--- src/rtl/delta_integ.sv ---
// delta_integ: rebuilds an absolute sample stream from first differences.
// A frame starts with an absolute seed sample and continues with signed deltas
// that are summed into a running total. Output appears exactly one cycle after
// each accepted input. Signed overflow raises a sticky per-frame flag.
// Optional build macro DELTA_INTEG_SAT_EN: clamp overflowing sums instead of
// letting them wrap modulo 2^BIT.
module delta_integ #(
    parameter int unsigned BIT       = 32,
    parameter int unsigned FRAME_LEN = 16
) (
    input  logic           clk,
    input  logic           rst_n,
    input  logic           data_in_valid,
    input  logic           frame_start,
    input  logic [BIT-1:0] D_in,
    output logic           data_out_valid,
    output logic [BIT-1:0] C_out,
    output logic           frame_done,
    output logic           ovf
);

    // Wide enough to hold FRAME_LEN itself, so the count cannot wrap in a frame.
    localparam int unsigned CW = $clog2(FRAME_LEN + 1);
    localparam logic [CW-1:0] LAST_CNT = CW'(FRAME_LEN);

    localparam logic S_IDLE = 1'b0;
    localparam logic S_RUN  = 1'b1;

    logic           state_q, state_d;
    logic [BIT-1:0] acc_q, acc_d;
    logic [CW-1:0]  count_q, count_d;
    logic [BIT-1:0] c_out_q, c_out_d;
    logic           dv_q, dv_d;
    logic           fd_q, fd_d;
    logic           ovf_q, ovf_d;

    logic [BIT-1:0] add_sum;
    logic           add_ovf;
    logic [BIT-1:0] add_res;
    logic [CW-1:0]  count_inc;

    // Signed add with overflow: equal-sign operands giving an opposite-sign sum.
    always_comb begin
        add_sum = acc_q + D_in;
        add_ovf = (acc_q[BIT-1] == D_in[BIT-1]) && (add_sum[BIT-1] != acc_q[BIT-1]);
    end

`ifdef DELTA_INTEG_SAT_EN
    localparam logic [BIT-1:0] SAT_MAX = {1'b0, {(BIT-1){1'b1}}};
    localparam logic [BIT-1:0] SAT_MIN = {1'b1, {(BIT-1){1'b0}}};

    // Clamp toward the sign shared by both operands when the sum overflows.
    always_comb begin
        add_res = add_sum;
        if (add_ovf) begin
            add_res = acc_q[BIT-1] ? SAT_MIN : SAT_MAX;
        end
    end
`else
    // Two's-complement wrap; overflow is only flagged.
    always_comb begin
        add_res = add_sum;
    end
`endif

    // Frame sequencing: seed, accumulate, close the frame at FRAME_LEN outputs.
    always_comb begin
        state_d   = state_q;
        acc_d     = acc_q;
        count_d   = count_q;
        c_out_d   = c_out_q;
        dv_d      = 1'b0;
        fd_d      = 1'b0;
        ovf_d     = ovf_q;
        count_inc = count_q + CW'(1);

        if (data_in_valid) begin
            if (frame_start) begin
                // A seed is accepted in any state and abandons a running frame.
                acc_d   = D_in;
                c_out_d = D_in;
                dv_d    = 1'b1;
                count_d = CW'(1);
                ovf_d   = 1'b0;
                if (LAST_CNT == CW'(1)) begin
                    fd_d    = 1'b1;
                    state_d = S_IDLE;
                end else begin
                    state_d = S_RUN;
                end
            end else if (state_q == S_RUN) begin
                acc_d   = add_res;
                c_out_d = add_res;
                dv_d    = 1'b1;
                count_d = count_inc;
                ovf_d   = ovf_q | add_ovf;
                if (count_inc == LAST_CNT) begin
                    fd_d    = 1'b1;
                    state_d = S_IDLE;
                end
            end
            // Deltas arriving in IDLE are dropped.
        end
    end

    // State and output registers, cleared asynchronously.
    always_ff @(posedge clk or negedge rst_n) begin
        if (!rst_n) begin
            state_q <= S_IDLE;
            acc_q   <= '0;
            count_q <= '0;
            c_out_q <= '0;
            dv_q    <= 1'b0;
            fd_q    <= 1'b0;
            ovf_q   <= 1'b0;
        end else begin
            state_q <= state_d;
            acc_q   <= acc_d;
            count_q <= count_d;
            c_out_q <= c_out_d;
            dv_q    <= dv_d;
            fd_q    <= fd_d;
            ovf_q   <= ovf_d;
        end
    end

    assign data_out_valid = dv_q;
    assign C_out          = c_out_q;
    assign frame_done     = fd_q;
    assign ovf            = ovf_q;

endmodule

--- config.mk ---
export PLATFORM = asap7
export DESIGN_NAME = delta_integ
export DESIGN_NICKNAME = d
export VERILOG_FILES = /design/src/rtl/delta_integ.sv
export SDC_FILE = /design/constraint.sdc
export NUM_CORES = 1
export LEC_CHECK = 0
export BUFFER_PORTS_ARGS = -buffer_cell BUFx2_ASAP7_75t_R
export CORE_MARGIN = 1
export CORE_UTILIZATION = 45
export CORNER = TC
export CTS_BUF_LIST = BUFx8_ASAP7_75t_R
export CTS_CLUSTER_DIAMETER = 30
export DETAILED_ROUTE_END_ITERATION = 10
export PLACE_DENSITY = 0.66
export SLEW_MARGIN = 15
export SYNTH_ARGS = -nofsm -noshare
export SYNTH_HDL_FRONTEND = slang
export SYNTH_SLANG_ARGS = --single-unit
--- constraint.sdc ---
# times in ps, capacitances in fF
create_clock -name clk -period 625 [get_ports clk]
set_clock_uncertainty 5 [all_clocks]
set_input_delay 31.25 -clock clk [delete_from_list [all_inputs] [get_ports clk]]
set_output_delay 31.25 -clock clk [all_outputs]
set_load 3 [all_outputs]
==> results of run 1 <==
[kinds of logic after synthesis]
kind of cell             synth area share [%]
AND/OR/NAND/NOR                         28.32
AO/OA/AOI/OAI                           34.41
flip-flops                              20.23
adder cells (fa/ha/maj)                 2.999
other                                 0.05694
XOR/XNOR                                5.637
buffers and inverters                   8.351
[per-stage QoR]
stage / power (mW) / std cells
2_1_floorplan: 0.6131 / 701
3_5_place_dp: 0.7010 / 835
3_3_place_gp: 0.6942 / 835
4_1_cts: 0.7683 / 844
6_report: 0.7678 / 844
5_1_grt: 0.7980 / 844
[report_power, final]
part / switching (mW) / internal, mW
logic: 0.289 / 0.261
registers: 0.0357 / 0.117
clock network: 0.0348 / 0.0305
[metal layers]
layer | global-route usage (%) | up-vias
M1 | - | 2494
M2 | 22.36 | 3607
M3 | 20.39 | 406
M4 | 2.384 | 44
M5 | 1.938 | 0
M6 | 0 | 0
M7 | 0 | -
[sequential cells by signal, indices dropped and copies added (netlist names)]
signal and cells:
count_q 5, C_out 32, frame_done 1, data_out_valid 1, state_q 1, ovf 1
[what timing repair did]
action	CTS	global route
hold buffers	1	0
endpoints found under the hold margin	1	0
setup endpoints to repair	0	0
[cell usage in the layout, fill, tap and decap left out, drive strengths merged, types with 4 or more instances in the layout]
cell type and instances:
DFFASRHQN 41, AO211 5, AND4 11, OAI21 14, OR3 49, MAJ 16, AOI211 6, AOI22 4
OA211 31, BUF 80, AO221 9, AND3 28, NAND2 37, OA22 9, OA21 25, INV 85
AND2 72, OR2 10, TIEHI 41, NOR2 16, NAND3 5, AO22 28, AOI21 9, AO21 56
AO32 11, XNOR2 26
[worst max-delay path, cell delays in order, from the launching register on]
cell and delay (ps):
DFFASRHQNx1 65, INVx2 12, AND2x2 23, FAx1 30
INVx1 25, MAJx2 32, MAJx2 36, AO22x1 43
AO21x1 37, AO21x1 37, NAND3x1 22, OA211x2 30
OA211x2 25
[worst max-delay path by stage]
stage / end / depth (start not counted) / start / slack [ps]
after CTS: C_out[18]$_DFFE_PN0P_ / 12 / C_out[0]$_DFFE_PN0P_ / 185
after global routing: C_out[18]$_DFFE_PN0P_ / 12 / C_out[0]$_DFFE_PN0P_ / 168
final: C_out[18]$_DFFE_PN0P_ / 12 / C_out[0]$_DFFE_PN0P_ / 183
after detailed placement: C_out[18]$_DFFE_PN0P_ / 12 / C_out[0]$_DFFE_PN0P_ / 188
after floorplan: C_out[26]$_DFFE_PN0P_ / 13 / C_out[0]$_DFFE_PN0P_ / 195
after global placement: C_out[18]$_DFFE_PN0P_ / 12 / C_out[0]$_DFFE_PN0P_ / 195
[area by class of cell]
cell class,instances,area share [%]
clock buffer,5,1.025
tap,96,3.281
sequential,41,18.22
tie,41,2.102
timing repair buffer,75,6.476
clock inverter,3,0.3759
inverter,82,4.272
multi-input combinational,501,64.25
==> results.toml, run 1 <==
[critical_path]
critical_path.max_fanout = 6
worst_r2r_path_depth = 12
timing.critical_path.arrival_ps = 470
reg2reg_to = "C_out[18]$_DFFE_PN0P_"
timing.setup.critical_path_class = "reg2reg"
timing.critical_path.to_type = "flop"
crit-reg2reg-launch = "C_out[0]$_DFFE_PN0P_"
setup.worst_path.start_class = "flop"
cp.required_ps = 653
r2r_setup_slack_ps = 183

[route]
wl_m4_um = 176
drt-initial-drc-count = 187
drt_pass1_iterations = 4
detail_route.vias_per_cell = 7.762
vias = 6551
drc = 0
wl_m2_um = 684
routed.top_layer = "M5"
m3RoutedLength_um = 931
postRouteAntennaNets = 0
finalWirelength_um = 1836
route.detailed.wl_per_inst_um = 2.175

[clock_tree]
cts_tree = "built"
clk_latency_ps = 51
htreeDepth = 2
cts_max_path_buffers = 2
ctsRootBufferMaster = "BUFx8"
tritoncts.num_buffers = 5
clk_transition_reported_paths_ps = 20
post-cts-setup-buffer-count = 0
clock_sinks = 41
post_cts_resized = 0

[synthesis]
post_synth_inst_count = 661
post_synth.cell_area_avg_sq_um = 0.1162
yosysMostFrequentCell = "INVx1"
syn-cell-area_sq_um = 76.82
netlist_top_cells_count = "INVx1, AND2x2, AO21x1"
synth_top_flop_cell = "DFFASRHQNx1"
synth.top_cell.area_share_pct = 20.23
synth.area.top_cells = "DFFASRHQNx1, AND2x2, AO21x1"
synth_sequential_area_ratio_pct = 20.23
yosysWarningCount = 1
synthDominantAreaCellType = "DFFASRHQNx1"
ys_ff_latch = 41
synth.distinct_cells = 44
synthArstFlopShare_pct = 100.0

[floorplanning]
initial_core_util_pct = 45.55
ios = 71
die_area_sq_um = 227.0
core_region_area_sq_um = 168.7
fp.dieW_um = 15.07
die_h_um = 15.07
floorplan.rows = 48

[sta]
min_period_over_period_pct = 70.74
setup_tns_ps = 0
report.final.setup_viol = 0
max_clock_freq_ghz = 2.262
tightest_slew_ps = 203.0
relSlewSlack_pct = 36.55
period_needed_ps = 442.2
hold-worst-slack_ps = 5.182
rsz0062_at_grt = "false"
finalHoldViolCount = 0
maxSlewViolCount = 0
setup_slack_ps = 182.8

[cells_and_area]
layout.cell_area.non_filler_sq_um = 85.32
utilization_pct = 50.59
diodes = 0
fillerInstances = 918
multiInputGateArea_sq_um = 54.82
syn2layout_area_growth_pct = 11.06
drive_above_1_share_pct = 38.77
seq_area_sq_um = 15.54
finish.net_count = 784

[power_and_ir_drop]
p_leak_nw = 58.58
power_density_mw_per_mm2 = 8999
peakVddDrop_v = 0.002023

[worst_hold_path]
timing.hold.worst.class = "in2reg"
hold-path-cell-count = 3
hold_end = "C_out[10]$_DFFE_PN0P_"
hold_path.startpoint = "D_in[10]"

[grt]
grt_overflow = 0
grt_pass1_wl_um = 2906
pin_count_of_the_biggest_net_entering_global_routing = 56
number_of_global_route_vias_before_repair = 6060
global_route.usage.total_pct = 9.745

[place]
post-place-ws_ps = 188.5
port_bufs = 70
place_area_sq_um = 84.05
gp_routability_congestion = 0.5598
hpwlAfterDp_um = 1370

[outcome]
result_of_the_run = "completed"

[job]
drv.max_cap_violation_count = 0
(Power assumes the default switching activity.)
==> run 2, diff against run 1 <==
--- a/config.mk
+++ b/config.mk
@@ -5,6 +5,7 @@
 export SDC_FILE = /design/constraint.sdc
 export NUM_CORES = 1
 export LEC_CHECK = 0
+export ABC_AREA = 1
 export BUFFER_PORTS_ARGS = -buffer_cell BUFx2_ASAP7_75t_R
 export CORE_MARGIN = 1
 export CORE_UTILIZATION = 45
@@ -12,7 +13,7 @@
 export CTS_BUF_LIST = BUFx8_ASAP7_75t_R
 export CTS_CLUSTER_DIAMETER = 30
 export DETAILED_ROUTE_END_ITERATION = 10
-export PLACE_DENSITY = 0.66
+export PLACE_DENSITY = 0.68
 export SLEW_MARGIN = 15
 export SYNTH_ARGS = -nofsm -noshare
 export SYNTH_HDL_FRONTEND = slang
==> constraint.sdc (replaced) <==
# times in ps, capacitances in fF
create_clock -name clk -period 390 [get_ports clk]
set_clock_uncertainty 5 [all_clocks]
set_input_delay 19.5 -clock clk [delete_from_list [all_inputs] [get_ports clk]]
set_output_delay 19.5 -clock clk [all_outputs]
set_load 3 [all_outputs]
==> results.toml, run 2 <==
[outcome]
result_of_the_run = "complete, but fails checks"
violations = "negative hold slack"

[clock_tree]
clock_sinks = 41
post-cts-setup-buffer-count = 0
cts_max_path_buffers = 2
clk_latency_ps = 51
post_cts_resized = 0
tritoncts.num_buffers = 5
ctsRootBufferMaster = "BUFx8"
cts_tree = "built"
clk_transition_reported_paths_ps = 20
htreeDepth = 2
ctsHoldBuffers = 12

[route]
finalWirelength_um = 1659
vias = 5856
route.detailed.wl_per_inst_um = 1.849
drt_pass1_iterations = 3
drt-initial-drc-count = 97
postRouteAntennaNets = 0
drc = 0
detail_route.vias_per_cell = 6.528

[grt]
grt_pass1_wl_um = 2676
number_of_global_route_vias_before_repair = 5588
global_route.usage.total_pct = 9.000
pin_count_of_the_biggest_net_entering_global_routing = 42
grt_overflow = 0

[worst_hold_path]
timing.hold.worst.class = "in2async"

[synthesis]
post_synth.cell_area_avg_sq_um = 0.1141
yosysWarningCount = 1
netlist_top_cells_count = "INVx1, NAND2x1, OAI21x1"
synth.top_cell.area_share_pct = 19.88
synth_top_flop_cell = "DFFASRHQNx1"
syn-cell-area_sq_um = 78.18
synthArstFlopShare_pct = 100.0
yosysMostFrequentCell = "INVx1"
synth.area.top_cells = "DFFASRHQNx1, OAI21x1, NAND2x1"
ys_ff_latch = 41
synth_sequential_area_ratio_pct = 19.88
synth.distinct_cells = 35
post_synth_inst_count = 685
synthDominantAreaCellType = "DFFASRHQNx1"

[critical_path]
timing.setup.critical_path_class = "reg2reg"
timing.critical_path.from = "C_out[0]$_DFFE_PN0P_"
cp.required_ps = 418
critical_path.max_fanout = 5
critical-path-top-delay-family = "compound AO/OA/AOI/OAI gates"
timing.critical_path.slowest_cell_delay_ps = 66
critPathBufInv = 3
crit-reg2reg-launch = "C_out[0]$_DFFE_PN0P_"
critical_path.cell_chain = "INVx2 -> NAND2x1 -> INVx1 -> FAx1 -> INVx1 -> NAND3x1 -> AOI21x1 -> OAI21x1 -> OA21x2 -> AND2x4 -> NOR2x1 -> OAI21x1"
timing.critical_path.arrival_ps = 396
timing.critical_path.to_type = "flop"
setup.worst_path.start_class = "flop"
worst_path_max_delay_cell = "DFFASRHQNx1"

[floorplanning]
die_area_sq_um = 230.4
ios = 71
fp.dieW_um = 15.18
die_h_um = 15.18
core_region_area_sq_um = 170.1
floorplan.rows = 48
initial_core_util_pct = 45.97

[sta]
period_needed_ps = 368.0
min_period_over_period_pct = 94.37
finalHoldViolCount = 4
max_clock_freq_ghz = 2.717
relSlewSlack_pct = 37.28
setup_tns_ps = 0
tightest_slew_ps = 200.7
maxSlewViolCount = 0
hold-worst-slack_ps = -1.923
report.final.setup_viol = 0
rsz0062_at_grt = "false"

[cells_and_area]
finish.net_count = 837
layout.cells.most_common_list = "INVx1, NAND2x1, OAI21x1"
largest_register_ffs = 32
syn2layout_area_growth_pct = 13.45
layout.cells.most_common = "INVx1"
utilization_pct = 52.15
layoutNonFillerInstCount = 897
drive_above_1_share_pct = 28.09
diodes = 0
layout.cell_area.non_filler_sq_um = 88.69

[place]
gp_routability_congestion = 0.5692
port_bufs = 70
place.detailed.instances = 877
hpwlAfterDp_um = 1340
place_area_sq_um = 86.68

[power_and_ir_drop]
power.switching_mw = 0.4082
power.share.sequential_pct = 20.7
power_density_mw_per_mm2 = 8901
peakVddDrop_v = 0.002396
p_leak_nw = 58.15
power_frac_clock_pct = 12.8
sw_frac_of_total_pct = 51.70
internal-power_mw = 0.3812
p_total_mw = 0.7894
p_comb_share_pct = 66.5

[job]
drv.max_cap_violation_count = 0
-- run 2: cell count changes in the layout (fill, tap and decap cells not counted), sizes merged, moves of 24 or more --
cell and delta:
OA211 -30, OAI21 +72, INV +46, AO21 -24, NAND2 +67, AOI21 +56
OR3 -47, XOR2 +32, AND2 -49, NOR2 +58
-- run 2: cells by family after synthesis --
kind of cell,count (synthesis),share of synthesized area (%)
other,1,0.05595
xor gates and xnor gates,52,10.76
AOI/OAI and AO/OA,222,32.02
adders and majority gates,1,0.2611
and+or+nand+nor,222,27.60
DFF,41,19.88
buffers and inverters,146,9.418
-- run 2: power groups by stage --
stage	combinational [mW]	clock, mW	sequential (mW)
after detailed placement	0.524	0	0.166
final	0.525	0.101	0.163
after global routing	0.551	0.107	0.165
after CTS	0.527	0.103	0.163
after floorplan	0.452	0	0.160
after global placement	0.520	0	0.165
-- run 2: per-layer routing --
layer  share of wire, %  vias to the layer above  global-route usage, %  wire, um
M1                    -                     2349                      -         -
M2                   38                     3239                  19.68       633
M3                   53                      223                  19.87       878
M4                  6.4                       45                  1.949       106
M5                  2.4                        0                  1.688        40
M6                    0                        0                      0         0
M7                    0                        -                      0         0
-- run 2: worst paths after layout --
check | end | depth (start not counted) | slack (ps)
worst max-delay path | C_out[20]$_DFFE_PN0P_ | 12 | 22
worst min-delay path | C_out[3]$_DFFE_PN0P_ | 1 | -2
worst max register to register | C_out[20]$_DFFE_PN0P_ | 12 | 22
worst min register to register | ovf$_DFFE_PN0P_ | 1 | 52
max in group asynchronous | C_out[18]$_DFFE_PN0P_ | 1 | 338
min in group clk | C_out[0]$_DFFE_PN0P_ | 3 | 2
-- run 2: area by class of cell --
| cell class | count | area [sq um] |
|---|---|---|
| fill | 984 | 81.37 |
| inverter | 128 | 5.861 |
| clock buffer | 5 | 0.8748 |
| tie | 41 | 1.793 |
| timing repair buffer | 86 | 6.328 |
| sequential | 41 | 15.54 |
| clock inverter | 3 | 0.2624 |
| multi-input combinational | 497 | 55.23 |
| tap | 96 | 2.799 |
-- run 2: per-stage QoR --
| stage | hold WS, ps | worst slack [ps] |
|---|---|---|
| floorplan | -6.663 | 36.40 |
| detailed placement | 30.91 | 21.69 |
| global route | 0.6857 | 9.087 |
| CTS | 1.173 | 22.67 |
| finish | -1.923 | 21.96 |
| global placement | 30.80 | 27.54 |
==> run 3, diff against run 2 <==
--- a/config.mk
+++ b/config.mk
@@ -14,6 +14,7 @@
 export CTS_CLUSTER_DIAMETER = 30
 export DETAILED_ROUTE_END_ITERATION = 10
 export PLACE_DENSITY = 0.68
+export REMOVE_ABC_BUFFERS = 1
 export SLEW_MARGIN = 15
 export SYNTH_ARGS = -nofsm -noshare
 export SYNTH_HDL_FRONTEND = slang
==> results.toml, run 3 (synthesis gave the netlist of run 2 again) <==
[route]
finalWirelength_um = 1682
detail_route.vias_per_cell = 6.621
vias = 5946
drt_pass1_iterations = 4
drc = 0
postRouteAntennaNets = 0
route.detailed.wl_per_inst_um = 1.873
drt-initial-drc-count = 77

[cells_and_area]
drive_above_1_share_pct = 28.18
layoutNonFillerInstCount = 898
finish.net_count = 838
syn2layout_area_growth_pct = 13.61
layout.cells.most_common_list = "INVx1, NAND2x1, OAI21x1"
fillerInstances = 960
diodes = 0
largest_register_ffs = 32
layout.cells.most_common = "INVx1"
utilization_pct = 52.23
multiInputGateArea_sq_um = 55.23
seq_area_sq_um = 15.54

[sta]
maxSlewViolCount = 0
period_needed_ps = 369.0
relSlewSlack_pct = 38.30
max_clock_freq_ghz = 2.710
setup_slack_ps = 21.02
report.final.setup_viol = 0
finalHoldViolCount = 1
min_period_over_period_pct = 94.61
rsz0062_at_grt = "false"
setup_tns_ps = 0
hold-worst-slack_ps = -0.05725
tightest_slew_ps = 197.4

[place]
hpwlAfterDp_um = 1366
post-place-ws_ps = 17.87
place.detailed.instances = 877
port_bufs = 70
gp_routability_congestion = 0.6037

[clock_tree]
post_cts_resized = 0
cts_max_path_buffers = 2
clk_latency_ps = 51
post-cts-setup-buffer-count = 0
clk_transition_reported_paths_ps = 20
clock_sinks = 41
ctsHoldBuffers = 13
cts_tree = "built"
ctsRootBufferMaster = "BUFx8"
htreeDepth = 2
tritoncts.num_buffers = 5

[job]
drv.max_cap_violation_count = 0

[grt]
grt_pass1_wl_um = 2699
global_route.usage.total_pct = 9.074
grt_overflow = 0
pin_count_of_the_biggest_net_entering_global_routing = 42
number_of_global_route_vias_before_repair = 5829

[power_and_ir_drop]
sw_frac_of_total_pct = 51.68
p_leak_nw = 58.32
power.share.sequential_pct = 20.6
power_density_mw_per_mm2 = 8913
p_comb_share_pct = 66.4
power.switching_mw = 0.4092
power_frac_clock_pct = 13.0
internal-power_mw = 0.3824
peakVddDrop_v = 0.002631

[floorplanning]
ios = 71
die_area_sq_um = 230.4
die_h_um = 15.18
floorplan.rows = 48
core_region_area_sq_um = 170.1
fp.dieW_um = 15.18
initial_core_util_pct = 45.97

[outcome]
violations = "negative hold slack"
result_of_the_run = "complete, but fails checks"

[critical_path]
timing.critical_path.to_type = "flop"
setup.worst_path.start_class = "flop"
timing.critical_path.arrival_ps = 397
critical_path.max_fanout = 5
cp.required_ps = 418
r2r_setup_slack_ps = 21
timing.setup.critical_path_class = "reg2reg"

[worst_hold_path]
timing.hold.worst.class = "in2async"
-- run 3: layer usage --
layer | wire (um) | vias up | GRT usage (%)
M3 | 878 | 249 | 19.80
M7 | 0 | - | 0
M2 | 642 | 3303 | 20.02
M6 | 0 | 0 | 0
M5 | 38 | 0 | 1.670
M1 | - | 2352 | -
M4 | 122 | 42 | 2.122
-- run 3: critical path, stage by stage, from the launching register on --
cell	delay [ps]
DFFASRHQNx1	66
INVx2	13
NAND2x1	18
INVx1	15
FAx1	47
INVx1	27
NAND3x1	30
AOI21x1	16
OAI21x1	30
OA21x2	36
AND2x4	20
NOR2x1	11
OAI21x1	13
-- run 3: through the flow --
step / instance area, sq um / power, mW / hold WS [ps]
floorplan: 78.41 / 0.6057 / -6.663
global placement: 86.68 / 0.6844 / 31.81
CTS: 88.82 / 0.7979 / 1.647
detailed placement: 86.68 / 0.6902 / 32.19
global route: 88.82 / 0.8258 / 4.063
finish: 88.82 / 0.7917 / -0.05725
-- run 3: worst paths after layout --
kind,cells past startpoint,end,from
worst max register to register,12,C_out[20]$_DFFE_PN0P_,C_out[0]$_DFFE_PN0P_
worst min-delay path,1,frame_done$_DFF_PN0_,rst_n
worst max-delay path,12,C_out[20]$_DFFE_PN0P_,C_out[0]$_DFFE_PN0P_
max in group asynchronous,1,C_out[15]$_DFFE_PN0P_,rst_n
min in group clk,4,C_out[23]$_DFFE_PN0P_,D_in[23]
worst min register to register,1,ovf$_DFFE_PN0P_,ovf$_DFFE_PN0P_
-- run 3: area by class of cell --
cell class              instances  area share (%)
clock buffers                   5          0.9849
clock inverters                 3          0.3611
inverters                     128           6.599
multi-input cells             497           62.18
flip-flops and latches         41           17.50
well taps                      96           3.152
tie cells                      41           2.019
repair buffers                 87           7.206
-- run 3: power by group through the flow --
stage	clock, mW	sequential (mW)	combinational (mW)
after floorplan	0	0.162	0.443
after global placement	0	0.165	0.520
after detailed placement	0	0.166	0.524
after CTS	0.107	0.163	0.528
after global routing	0.110	0.165	0.551
final	0.103	0.163	0.525
